`src/rtl/mem_arb_pkg.sv`:
```
// Shared definitions for the two-requester memory arbiter: FSM state encoding,
// requester indices and the per-state eligibility mask.
package mem_arb_pkg;

   typedef enum logic [1:0] {
      ARB_IDLE = 2'd0,
      ARB_OWN0 = 2'd1,
      ARB_OWN1 = 2'd2
   } arb_state_t;

   localparam logic REQ_CPU = 1'b0;
   localparam logic REQ_DBG = 1'b1;

   // While a master owns the memory only that master's request may compete.
   function automatic logic [1:0] own_mask(input arb_state_t state);
      case (state)
         ARB_OWN0: own_mask = 2'b01;
         ARB_OWN1: own_mask = 2'b10;
         default:  own_mask = 2'b11;
      endcase
   endfunction

endpackage

```
`src/rtl/rr_pick2.sv`:
```
// Combinational 2-way round-robin picker. last=1 means requester 1 won most
// recently, so requester 0 takes the next tie. Grant is one-hot or zero.
module rr_pick2
   import mem_arb_pkg::*;
(
   input  logic [1:0] req,
   input  logic       last,
   input  logic [1:0] mask,
   output logic [1:0] gnt
);

   logic [1:0] eligible;

   assign eligible = req & mask;

   // NOTE: give every always_comb output a default first so no path can infer a latch.
   always_comb begin
      gnt = 2'b00;
      if (eligible == 2'b11) begin
         gnt = (last == REQ_DBG) ? 2'b01 : 2'b10;
      end else begin
         gnt = eligible;
      end
   end

endmodule

```
`src/rtl/mem_arbiter.sv`:
```
// Shares one single-port synchronous memory between the cpu (0) and the debug
// port (1). Optional ownership lock is enabled by defining MEM_ARB_LOCK_EN.
module mem_arbiter
   import mem_arb_pkg::*;
#(
   parameter int ADDR_WIDTH = 6,
   parameter int DATA_WIDTH = 16
) (
   input  logic                  clk,
   input  logic                  rst_n,
   input  logic                  req0,
   input  logic                  req1,
   input  logic                  we0,
   input  logic                  we1,
   input  logic                  lock0,
   input  logic                  lock1,
   input  logic [ADDR_WIDTH-1:0] addr0,
   input  logic [ADDR_WIDTH-1:0] addr1,
   input  logic [DATA_WIDTH-1:0] wdata0,
   input  logic [DATA_WIDTH-1:0] wdata1,
   output logic                  gnt0,
   output logic                  gnt1,
   output logic                  rvalid0,
   output logic                  rvalid1,
   output logic [DATA_WIDTH-1:0] rdata0,
   output logic [DATA_WIDTH-1:0] rdata1,
   output logic                  mem_we,
   output logic [ADDR_WIDTH-1:0] mem_addr,
   output logic [DATA_WIDTH-1:0] mem_data,
   input  logic [DATA_WIDTH-1:0] mem_out
);

   arb_state_t            state;
   logic                  last;
   logic                  rd_pend;
   logic                  rd_id;
   logic [DATA_WIDTH-1:0] rdata0_q;
   logic [DATA_WIDTH-1:0] rdata1_q;
   logic [1:0]            pick;
   logic                  accept;
   logic                  win_id;
   logic                  win_we;

   rr_pick2 u_pick (
      .req  ({req1, req0}),
      .last (last),
      .mask (own_mask(state)),
      .gnt  (pick)
   );

   // Nothing is granted while reset is held, so the memory sees no access.
   assign gnt0   = rst_n & pick[0];
   assign gnt1   = rst_n & pick[1];
   assign accept = gnt0 | gnt1;
   assign win_id = gnt1;
   assign win_we = gnt1 ? we1 : we0;

   always_comb begin
      mem_we   = 1'b0;
      mem_addr = '0;
      mem_data = '0;
      if (gnt0) begin
         mem_we   = we0;
         mem_addr = addr0;
         mem_data = wdata0;
      end else if (gnt1) begin
         mem_we   = we1;
         mem_addr = addr1;
         mem_data = wdata1;
      end
   end

   // Memory output is live in the cycle after the read edge; pass it through
   // then and hold it afterwards.
   assign rvalid0 = rd_pend & (rd_id == REQ_CPU);
   assign rvalid1 = rd_pend & (rd_id == REQ_DBG);
   assign rdata0  = rvalid0 ? mem_out : rdata0_q;
   assign rdata1  = rvalid1 ? mem_out : rdata1_q;

`ifndef MEM_ARB_LOCK_EN
   logic unused_lock;
   assign unused_lock = lock0 ^ lock1;
`endif

   // NOTE: sequential state uses non-blocking assignments so every register samples pre-edge values.
   always_ff @(posedge clk) begin
      if (!rst_n) begin
         state    <= ARB_IDLE;
         last     <= REQ_DBG;
         rd_pend  <= 1'b0;
         rd_id    <= REQ_CPU;
         rdata0_q <= '0;
         rdata1_q <= '0;
      end else begin
         rd_pend <= accept & ~win_we;
         if (accept) begin
            rd_id <= win_id;
            last  <= win_id;
         end
         if (rvalid0) rdata0_q <= mem_out;
         if (rvalid1) rdata1_q <= mem_out;

`ifdef MEM_ARB_LOCK_EN
         case (state)
            ARB_IDLE: begin
               if (accept && (gnt1 ? lock1 : lock0)) begin
                  state <= gnt1 ? ARB_OWN1 : ARB_OWN0;
               end
            end
            ARB_OWN0: if (!req0 || (gnt0 && !lock0)) state <= ARB_IDLE;
            ARB_OWN1: if (!req1 || (gnt1 && !lock1)) state <= ARB_IDLE;
            default:  state <= ARB_IDLE;
         endcase
`else
         state <= ARB_IDLE;
`endif
      end
   end

endmodule

```
`config.mk`:
```
export PLATFORM = ihp-sg13g2
export DESIGN_NAME = mem_arbiter
export DESIGN_NICKNAME = d
export VERILOG_FILES = /design/src/rtl/mem_arb_pkg.sv /design/src/rtl/rr_pick2.sv /design/src/rtl/mem_arbiter.sv
export SDC_FILE = /design/constraint.sdc
export NUM_CORES = 1
export LEC_CHECK = 0
export ABC_AREA = 1
export BUFFER_PORTS_ARGS = -buffer_cell sg13g2_buf_2
export CORE_ASPECT_RATIO = 0.9
export CORE_UTILIZATION = 30
export DETAILED_ROUTE_END_ITERATION = 6
export GPL_TIMING_DRIVEN = 1
export HOLD_SLACK_MARGIN = 0.03
export SYNTH_ARGS = -nofsm -noshare
export SYNTH_HDL_FRONTEND = slang
export SYNTH_SLANG_ARGS = --single-unit
```
`constraint.sdc`:
```
create_clock -name clk -period 1.2 [get_ports clk]
set_clock_uncertainty 0.15 [all_clocks]
set_input_delay 0.24 -clock clk [delete_from_list [all_inputs] [get_ports clk]]
set_output_delay 0.24 -clock clk [all_outputs]
set_load 0.1 [all_outputs]
```
==> metrics.md, run 1 <==
| Metric | Value |
|---|---|
| Share of cells above drive strength 1 | `49.67%` |
| Slew Limit Fails | `0` |
| Final nets | `677` |
| Slew Limit Headroom | `92.77%` |
| HP Class | `in -> reg` |
| TritonCTS Buffers | `9` |
| # diodes | `0` |
| CTS root buffer | `buf_4` |
| Final WS setup | `-0.2208 ns` |
| Post-synthesis cell type count | `19` |
| Total gr overflow | `0` |
| Worst Path Required | `0.81 ns` |
| Metal4 Routed Length | `895 um` |
| Leakage | `404.8 nW` |
| WS Path Type | `reg -> out` |
| Fin util | `69.41%` |
| Initial antenna violation count | `0` |
| Worst VDD drop | `6.550 mV` |
| Yosys reg bits | `35` |
| Total track usage | `8.693%` |
| Place WS | `-0.09800 ns` |
| PD cells | `409.7 nW/um^2` |
| Crit end category | `primary output` |
| Htree depth | `3` |
| Detailed Place HPWL | `10,070 um` |
| WP depth | `8` |
| Reg area | `1720 um^2` |
| Seq/Total Area, Yosys | `41.32%` |
| Finished Layout Cells | `612` |
| GP Congestion | `0.6092` |
| Fill cells | `577` |
| Synthesized area | `4150 um^2` |
| Largest fanout on the critical path | `8` |
| Setup TNS | `-9.675 ns` |
| Final Hold Viols | `0` |
| Wire length per cell | `24.35 um` |
| TritonCTS clock tree | `built` |
| Die Y | `146.6 um` |
| Area after DPL | `8087 um^2` |
| Die W | `159.0 um` |
| Hold_ws | `0.08352 ns` |
| Port bufs | `124` |
| Drt initial violations | `183` |
| Xor and xnor area share after synthesis | `0%` |
| Max Cap Viol | `0` |
| Rows | `29` |
| Detailed Route WL | `14,900 um` |
| Io pins | `127` |
| Tcrit/Tclk final | `118.4%` |
| Die area | `23,300 um^2` |
| P_sw | `1.157 mW` |
| Max-fanout violation count | `0` |
| Commonest cells after routing, fill and taps aside | `105 x buf_1, 82 x buf_2, 80 x nand3_1` |
| Multi-input gate area | `2148 um^2` |
| ANT nets after route | `0` |
| First-pass GRT wire length | `22,810 um` |
| Vias per cell | `5.051` |
| Crit-path leading delay family | `buffers and inverters` |
| Clock latency on the worst-skew pair | `0.22 ns` |
| # Taps | `0` |
| Hold-fix buffers, CTS | `0` |
| Clock power share | `15.3%` |
| Failing checks | `setup timing` |
| Metal3 WL post-DR | `5741 um` |
| Drt first pass iters | `4` |
| Cell repeated most along the worst path | `nand2_2` |
| Core area | `13,520 um^2` |
| Status | `finished, violations left` |
| CP max-delay cell | `dfrbpq_2` |
| Post-route DRC | `0` |
| Synth warn | `1` |
| CTS sink count | `35` |
| Number of buffers and inverters on the critical path | `5` |
| Switching share of power | `30.09%` |
| CP max stage delay | `0.21 ns` |
| Simple-gate share of the synthesized area | `42.37%` |
| Share of power burned in registers | `43.0%` |
| Compound-Gate Fraction of Synth Area | `3.717%` |
| Number of global-route vias before repair | `3,250` |
| CP arrival | `1.03 ns` |
| Gate Count Post-Synth | `313` |
| Placed instance count | `497` |
| Final setup vio count | `61` |
| Vias | `3,091` |
| RSZ-0062 raised after global routing | `yes` |
| Initial core utilization | `30.69%` |
| Post-synthesis mux area share | `0%` |
| Worst hold stages | `4` |
| Worst-margin pin slew | `0.1812 ns` |
| Fmax | `703.8 MHz` |
| CTS clock-pin slew for the worst setup and hold paths | `0.04 ns` |
| Clock Path Buffers | `2` |
| Area Overhead vs Synth | `126.2%` |
| Largest family of logic cells by synthesized area | `simple AND/OR/NAND/NOR gates` |
| Comb pwr share | `41.6%` |
| Design area | `9386 um^2` |
| Metal2 wire length | `8247 um` |
| Reg2Reg Depth | `11` |
| Commonest non-fill, non-tap cell in the layout | `buf_1` |
| Crit-path cells | `buf_8 > inv_8 > nand2_2 > buf_8 > buf_1 > nand2_2 > nand2_2 > buf_16` |
| Startpoint class of the critical path | `flip-flop` |
| Largest net degree at the start of global routing | `9` |
| Mean Syn Cell Area | `13.26 um^2` |
| Design Power | `3.846 mW` |
| Post-layout min period | `1.421 ns` |
| Internal power of the cells | `2.688 mW` |
==> power groups by stage <==
stage / clock, mW / sequential [mW] / combinational (mW)
global route: 0.661 / 1.66 / 1.67
detailed placement: 0 / 1.67 / 1.44
floorplan: 0 / 1.66 / 0.708
finish: 0.589 / 1.66 / 1.60
global placement: 0 / 1.67 / 1.43
CTS: 0.594 / 1.65 / 1.57
==> final timing paths <==
path                  end  slack [ns]         start
max             rdata0[5]       -0.22         rd_id
min               rd_pend        0.08           we1
max reg2reg   rdata0_q[0]       -0.21       rd_pend
min reg2reg  rdata1_q[10]        0.22  rdata1_q[10]
==> area by class of cell <==
class	instances	area share (%)
Sequential cell	35	18.33
Inverter	44	3.750
Clock inverter	5	0.2900
Timing Repair Buffer	271	50.65
Multi-Input combinational cell	213	22.89
Tie cell	35	2.706
Clock buffer	9	1.392
==> flip-flops by register name, indices dropped and copies added, names as in the netlist <==
name	cells
rdata1_q	16
rdata0_q	16
rd_pend	1
rd_id	1
last	1
==> worst register-to-register path, stage by stage (launching register included) <==
cell and delay, ns:
dfrbpq_2 0.25, buf_8 0.11, buf_8 0.07, nand3_1 0.15, buf_1 0.11, buf_1 0.07
buf_1 0.06, buf_1 0.07, buf_1 0.07, buf_1 0.06, buf_1 0.07, a21oi_2 0.05
==> cells by family (layout without fill, tap and decap cells) <==
family | after synthesis | after routing
AND/OR/NAND/NOR | 196 | 196
buffers and inverters | 64 | 329
flip-flops | 35 | 35
AO/OA/AOI/OAI | 17 | 17
other | 1 | 35
==> layer usage <==
metal,global-route usage (%),share of wire (%),vias to the layer above
Metal5,0,0.13,-
Metal4,0,6.0,2
Metal3,12.07,39,120
Metal2,24.33,55,1396
Metal1,-,-,1573
==> synthesized netlist by cell type <==
| master | n | area share (%) |
|---|---|---|
| buf_1 | 4 | 0.70 |
| inv_1 | 41 | 5.4 |
| nand2b_2 | 9 | 3.1 |
| buf_4 | 1 | 0.35 |
| buf_16 | 1 | 1.1 |
| buf_8 | 3 | 1.7 |
| a21oi_1 | 16 | 3.5 |
| nand2b_1 | 7 | 1.5 |
| nor2_2 | 9 | 2.4 |
| o21ai_1 | 1 | 0.22 |
| inv_8 | 1 | 0.44 |
| nand3_1 | 80 | 17 |
| nand2_1 | 62 | 11 |
| dfrbpq_1 | 35 | 41 |
| nand2_2 | 22 | 5.8 |
| buf_2 | 11 | 2.4 |
| nor2_1 | 7 | 1.2 |
| inv_2 | 2 | 0.35 |
| tiehi | 1 | 0.17 |
==> timing repair <==
action                     CTS  global route
gates resized for setup     56            28
setup endpoints to repair   59            71
pin swaps                   33            23
setup buffers              121            27
No activity file was read; power rests on OpenSTA's default activity.
==> run 2: changes to the inputs <==
--- a/config.mk
+++ b/config.mk
@@ -10,7 +10,7 @@
 export CORE_ASPECT_RATIO = 0.9
 export CORE_UTILIZATION = 30
 export DETAILED_ROUTE_END_ITERATION = 6
-export GPL_TIMING_DRIVEN = 1
+export GPL_TIMING_DRIVEN = 0
 export HOLD_SLACK_MARGIN = 0.03
 export SYNTH_ARGS = -nofsm -noshare
 export SYNTH_HDL_FRONTEND = slang
==> run 2 against run 1 <==
The run still ends with setup timing unresolved. First-iteration DRC count fell by 11%. Maximum frequency rose by 0.46%. Die area stayed put. Critical path depth stayed put. Clock power grew 1%. Cell area fell by 9.4%. Register-to-register slack improved by 0.04 ns. Power shrank 4.0%. Largest cell class unchanged.
==> metrics.md, run 2 (synthesis gave the netlist of run 1 again) <==
| Metric | Value |
|---|---|
| Status | `finished, violations left` |
| Failing checks | `setup timing` |
| Initial core utilization | `30.69% (unchanged)` |
| Wire length per cell | `24.77 um (+1.7%)` |
| # diodes | `0 (unchanged)` |
| First-pass GRT wire length | `20,980 um (-8.0%)` |
| Startpoint class of the critical path | `flip-flop` |
| Final Hold Viols | `0 (unchanged)` |
| Design area | `8506 um^2 (-9.4%)` |
| Die area | `23,300 um^2 (unchanged)` |
| Final nets | `646 (-4.6%)` |
| Largest net degree at the start of global routing | `9 (unchanged)` |
| Reg2Reg Depth | `14 (+3)` |
| Drt initial violations | `163 (-11%)` |
| Clock power share | `16.1% (+0.8 points)` |
| Die W | `159.0 um (unchanged)` |
| Slew Limit Fails | `0 (unchanged)` |
| Worst Path Required | `0.81 ns (about the same)` |
| CTS sink count | `35 (unchanged)` |
| Place WS | `-0.5964 ns (-0.4984 ns)` |
| Commonest cells after routing, fill and taps aside | `82 x buf_2, 80 x nand3_1, 77 x nand2_2` |
| Largest regs | `rdata0_q (16), rdata1_q (16)` |
| Total track usage | `8.045% (-0.65 points)` |
| Final setup vio count | `63 (+3.3%)` |
| Setup TNS | `-10.35 ns (-0.6703 ns)` |
| CTS clock-pin slew for the worst setup and hold paths | `0.04 ns (about the same)` |
| WS Path Type | `reg -> out` |
| Leakage | `427.3 nW (+5.6%)` |
| GP Congestion | `0.6024 (-1.1%)` |
| Max-fanout violation count | `0 (unchanged)` |
| Core area | `13,520 um^2 (unchanged)` |
| TritonCTS clock tree | `built` |
| Hold_ws | `0.07432 ns (-0.009203 ns)` |
| Worst VDD drop | `9.111 mV (+39%)` |
| Total gr overflow | `0 (unchanged)` |
| Detailed Route WL | `14,390 um (-3.4%)` |
| Rows | `29 (unchanged)` |
| Commonest non-fill, non-tap cell in the layout | `buf_2` |
| CP arrival | `1.02 ns (about the same)` |
| Drt first pass iters | `4 (unchanged)` |
| Fin util | `62.90% (-6.5 points)` |
| P_sw | `1.131 mW (-2.3%)` |
| Io pins | `127 (unchanged)` |
| Slew Limit Headroom | `90.50% (-2.3 points)` |
| PD cells | `434.2 nW/um^2 (+6.0%)` |
| Die Y | `146.6 um (unchanged)` |
| HP Class | `in -> reg` |
| Comb pwr share | `39.2% (-2.4 points)` |
| Number of global-route vias before repair | `3,003 (-7.6%)` |
| Final WS setup | `-0.2143 ns (+0.006540 ns)` |
| Port bufs | `124 (unchanged)` |
| R2r startpoint | `rd_id` |
| Reg2reg setup slack | `-0.17 ns (+0.04 ns)` |
| Worst Setup SP | `rd_id` |
| Design Power | `3.693 mW (-4.0%)` |
| Initial antenna violation count | `0 (unchanged)` |
| Clock Path Buffers | `2 (unchanged)` |
| # Taps | `0 (unchanged)` |
| TritonCTS Buffers | `9 (unchanged)` |
| Area Overhead vs Synth | `105.0%` |
| Internal power of the cells | `2.562 mW (-4.7%)` |
| Share of power burned in registers | `44.7% (+1.7 points)` |
| Switching share of power | `30.62% (+0.52 points)` |
| Fmax | `707.1 MHz (+0.46%)` |
| Htree depth | `3 (unchanged)` |
| Vias per cell | `5.065 (+0.29%)` |
| Max Cap Viol | `0 (unchanged)` |
| Vias | `2,943 (-4.8%)` |
| RR Endpoint | `rdata0_q[12]` |
| ANT nets after route | `0 (unchanged)` |
| Clock latency on the worst-skew pair | `0.23 ns (about the same)` |
| Post-route DRC | `0 (unchanged)` |
| Post-layout min period | `1.414 ns (-0.006540 ns)` |
| Area after DPL | `5833 um^2 (-28%)` |
| RSZ-0062 raised after global routing | `yes` |
| Worst-margin pin slew | `0.2382 ns (+0.05694 ns)` |
| Crit end category | `primary output` |
| Tcrit/Tclk final | `117.9% (-0.54 points)` |
| Share of cells above drive strength 1 | `53.18% (+3.5 points)` |
| Detailed Place HPWL | `9115 um (-9.5%)` |
| Largest fanout on the critical path | `8 (unchanged)` |
| Placed instance count | `490 (-1.4%)` |
| Finished Layout Cells | `581 (-5.1%)` |
| CP endpoint | `rdata1[14]` |
| CTS root buffer | `buf_4` |
==> run 2: cell types whose count changed in the layout (fill, tap and decap cells not counted) <==
cell and change:
a21oi_1 +4, a21oi_2 -4, buf_1 -43, buf_16 -36, buf_4 +2, buf_8 +45
dfrbpq_1 +1, dfrbpq_2 -1, dlygate4sd3_1 +1, inv_2 +4, inv_4 -4, nor2_1 +1
nor2_2 -1
==> run 2: layout make-up <==
class	count	area [um^2]
fill	656	5017
timing repair buffer	221	3603
multi-input combinational	213	2123
sequential	35	1718
inverter	44	337.5
buffer	19	312.1
tie	35	254.0
clock buffer	9	130.6
clock inverter	5	27.22
==> run 2: layer usage <==
metal | vias to the layer above | wire length (um) | track usage [%]
Metal1 | 1512 | - | -
Metal2 | 1342 | 8537 | 22.61
Metal5 | - | 0 | 0
Metal4 | 0 | 401 | 0
Metal3 | 89 | 5455 | 11.10
==> run 2: power groups by stage <==
stage	logic [mW]	clock network [mW]	registers [mW]
final	1.45	0.595	1.65
after global routing	1.51	0.666	1.65
after CTS	1.37	0.595	1.65
after detailed placement	0.951	0	1.67
after global placement	0.927	0	1.67
after floorplan	0.708	0	1.66
==> run 2: worst min path at each step <==
stage / start / cells past startpoint / endpoint
after global placement: rdata0_q[10] / 2 / rdata0_q[10]
final: we1 / 4 / rd_pend
after CTS: we1 / 4 / rd_pend
after detailed placement: rdata0_q[6] / 2 / rdata0_q[6]
after global routing: we1 / 4 / rd_pend
after floorplan: rdata0_q[10] / 2 / rdata0_q[10]
==> run 2: timing repair <==
item,4_1_cts,5_1_grt
gates resized for setup,218,39
setup endpoints to repair,83,66
endpoints found under the hold margin,1,0
setup buffers,77,21
pin swaps,55,29
cloned,0,0
hold buffers,1,0
==> run 2: critical path, stage by stage, from the launching register on <==
cell      delay [ns]
dfrbpq_2        0.21
buf_16          0.08
nand2_2         0.07
buf_8           0.10
buf_16          0.08
nand2b_2        0.03
nand2_2         0.08
inv_4           0.05
buf_16          0.09
==> run 3: changes to the inputs <==
--- a/config.mk
+++ b/config.mk
@@ -5,7 +5,6 @@
 export SDC_FILE = /design/constraint.sdc
 export NUM_CORES = 1
 export LEC_CHECK = 0
-export ABC_AREA = 1
 export BUFFER_PORTS_ARGS = -buffer_cell sg13g2_buf_2
 export CORE_ASPECT_RATIO = 0.9
 export CORE_UTILIZATION = 30
@@ -14,4 +13,5 @@
 export HOLD_SLACK_MARGIN = 0.03
 export SYNTH_ARGS = -nofsm -noshare
 export SYNTH_HDL_FRONTEND = slang
+export SYNTH_HIERARCHICAL = 1
 export SYNTH_SLANG_ARGS = --single-unit
==> run 3 against run 2 <==
Via count is 17% lower. Largest power group unchanged. Highest routed layer is now Metal5. Critical endpoint is now mem_data[13]. Setup slack worse by 0.32 ns. Sequential power hardly changed. Worst hold slack worse by 0.0092 ns. Die area is 6.3% higher. The run still ends with setup timing unresolved. First-iteration DRC count is 20% lower. Maximum frequency is 18% lower. Cell count is 20% lower. Register-to-register slack better by 0.21 ns. Flip-flop and latch count stayed put. Power is 17% lower. Critical path depth stayed put.
==> metrics.md, run 3 <==
| Metric | Value |
|---|---|
| Die W | `164.0 um (+3.1%)` |
| Largest net degree at the start of global routing | `9 (unchanged)` |
| Worst-margin pin slew | `0.2021 ns (-0.03609 ns)` |
| Die area | `24,770 um^2 (+6.3%)` |
| Crit end category | `primary output` |
| Synth warn | `4 (+3)` |
| Wire length per cell | `27.92 um (+13%)` |
| Seq/Total Area, Yosys | `38.18% (-3.1 points)` |
| Startpoint class of the critical path | `flip-flop` |
| CTS sink count | `35 (unchanged)` |
| Most frequent cell after synthesis | `mux2_1` |
| Top sig layer | `Metal5` |
| Slew Limit Headroom | `91.94% (+1.4 points)` |
| Reg2reg setup slack | `0.04 ns (+0.21 ns)` |
| Drt first pass iters | `4 (unchanged)` |
| Area Overhead vs Synth | `70.67%` |
| Number of global-route vias before repair | `2,686 (-11%)` |
| Vias per cell | `5.240 (+3.4%)` |
| Synth Flop Type | `dfrbpq_1` |
| ANT nets after route | `0 (unchanged)` |
| HP Class | `in -> reg` |
| Final WS setup | `-0.5296 ns (-0.3153 ns)` |
| Final setup vio count | `58 (-7.9%)` |
| Worst hold stages | `3 (-1)` |
| # Taps | `0 (unchanged)` |
| Metal3 WL post-DR | `6160 um (+13%)` |
| Post-route DRC | `0 (unchanged)` |
| RSZ-0062 raised after global routing | `yes` |
| Slew Limit Fails | `0 (unchanged)` |
| Share of cells above drive strength 1 | `44.11% (-9.1 points)` |
| Hold-fix buffers, CTS | `0 (-1)` |
| Io pins | `127 (unchanged)` |
| Post-synth top area share | `38.18% (-3.1 points)` |
| Synthesized area | `4491 um^2 (+8.2%)` |
| Hold_ws | `0.06509 ns (-0.009232 ns)` |
| CTS root buffer | `buf_4` |
| Area after DPL | `6113 um^2 (+4.8%)` |
| Die Y | `151.1 um (+3.1%)` |
| CTS clock-pin slew for the worst setup and hold paths | `0.04 ns (about the same)` |
| Leakage | `526.9 nW (+23%)` |
| Synth top area cells | `dfrbpq_1 38%, mux2_1 26%, and2_1 9.7%` |
| R2r startpoint | `rd_pend` |
| Post-synthesis cell type count | `22 (+3)` |
| TritonCTS Buffers | `9 (unchanged)` |
| Worst Hold Path EP | `rd_pend` |
| Vias | `2,447 (-17%)` |
| Synth cell count leaders | `64 x mux2_1, 48 x and2_1, 35 x dfrbpq_1` |
| Post-layout min period | `1.730 ns (+0.3153 ns)` |
| Gate Count Post-Synth | `260 (-17%)` |
| Area leader, netlist | `dfrbpq_1` |
| Initial antenna violation count | `0 (unchanged)` |
| Detailed Place HPWL | `9918 um (+8.8%)` |
| Final nets | `532 (-18%)` |
| Clock Path Buffers | `2 (unchanged)` |
| CP arrival | `1.34 ns (+0.32 ns)` |
| Design area | `7664 um^2 (-9.9%)` |
| Metal4 Routed Length | `229 um (-43%)` |
| GP Congestion | `0.6009 (-0.25%)` |
| Final Hold Viols | `0 (unchanged)` |
| Commonest non-fill, non-tap cell in the layout | `buf_8` |
| Total gr overflow | `0 (unchanged)` |
| Failing checks | `setup timing` |
| Metal2 wire length | `6634 um (-22%)` |
| Largest fanout on the critical path | `8 (unchanged)` |
| PD cells | `401.5 nW/um^2 (-7.5%)` |
| Worst VDD drop | `9.564 mV (+5.0%)` |
| Rows | `30 (+3.4%)` |
| Hold_sp | `we1` |
| Tcrit/Tclk final | `144.1% (+26 points)` |
| Clock latency on the worst-skew pair | `0.23 ns (about the same)` |
| Max Cap Viol | `0 (unchanged)` |
| Status | `finished, violations left` |
| Drt initial violations | `130 (-20%)` |
| WS Path Type | `reg -> out` |
| Detailed Route WL | `13,040 um (-9.4%)` |
| First-pass GRT wire length | `19,450 um (-7.3%)` |
| Fmax | `578.2 MHz (-18%)` |
| Initial core utilization | `30.78% (+0.098 points)` |
| Max-fanout violation count | `0 (unchanged)` |
| Worst Path Required | `0.81 ns (about the same)` |
| Yosys reg bits | `35 (unchanged)` |
| Htree depth | `3 (unchanged)` |
| # diodes | `0 (unchanged)` |
| Mean Syn Cell Area | `17.27 um^2 (+30%)` |
| Port bufs | `123 (-0.81%)` |
| RR Endpoint | `rdata0_q[4]` |
| Reg2Reg Depth | `7 (-7)` |
| Core area | `14,590 um^2 (+7.9%)` |
| Commonest cells after routing, fill and taps aside | `76 x buf_8, 71 x buf_2, 48 x and2_1` |
| Largest regs | `rdata0_q (16), rdata1_q (16)` |
| TritonCTS clock tree | `built` |
| Total track usage | `7.300% (-0.75 points)` |
| Design Power | `3.077 mW (-17%)` |
[run 3: cell type report]
| cell class | count | area, um^2 |
|---|---|---|
| Fill cell | 785 | 6924 |
| Timing Repair Buffer | 156 | 2645 |
| Multi-Input combinational cell | 197 | 2411 |
| Sequential cell | 35 | 1716 |
| Buffer | 22 | 419.1 |
| Tie cell | 39 | 283.0 |
| Clock buffer | 9 | 130.6 |
| Inverter | 4 | 30.84 |
| Clock inverter | 5 | 27.22 |
[run 3: worst max path at each step]
stage,startpoint,end,slack (ns),cells after the start
2_1_floorplan,req1,mem_addr[0],-0.65,6
3_3_place_gp,req1,mem_addr[2],-0.34,8
3_5_place_dp,req1,mem_addr[0],-0.70,10
4_1_cts,last,mem_addr[0],-0.54,8
5_1_grt,last,mem_data[5],-0.63,8
6_report,last,mem_data[13],-0.53,8
[run 3: timing repair]
action	4_1_cts	5_1_grt
gates resized for setup	169	10
setup buffers	10	2
gates cloned	0	0
endpoints found under the setup margin	70	67
pin swaps	4	11
[run 3: through the flow]
step | cells | setup WS, ns | TNS, ns | util (%)
floorplan | 298 | -0.6469 | -14.20 | -
global placement | 421 | -0.3426 | -8.941 | 40.86
detailed placement | 442 | -0.6999 | -29.10 | 41.90
CTS | 465 | -0.5411 | -22.62 | 51.89
global route | 467 | -0.6267 | -27.18 | 52.54
finish | 467 | -0.5296 | -21.75 | 52.54
[run 3: worst max-delay path: stages, from the launching register on]
cell      delay [ns]
dfrbpq_2        0.19
nand3b_1        0.09
and3_2          0.11
buf_8           0.08
nand2b_2        0.15
buf_8           0.11
buf_16          0.08
o21ai_1         0.15
buf_8           0.15
[run 3: power breakdown]
group          internal (mW)  switching (mW)
clock                  0.287           0.294
sequential              1.61         0.00951
combinational          0.405           0.475
total                   2.30           0.778
[run 3: per-layer routing]
layer | vias up | global-route usage [%]
Metal1 | 1291 | -
Metal2 | 1105 | 17.92
Metal3 | 49 | 11.90
Metal4 | 2 | 0.05652
Metal5 | - | 0
[run 3: kinds of logic after synthesis]
group	after synthesis	synth area share (%)
AND/OR/NAND/NOR	108	21.45
flip-flops	35	38.18
buffers and inverters	27	9.293
AO/OA/AOI/OAI	25	5.051
multiplexers	64	25.86
other	1	0.1616
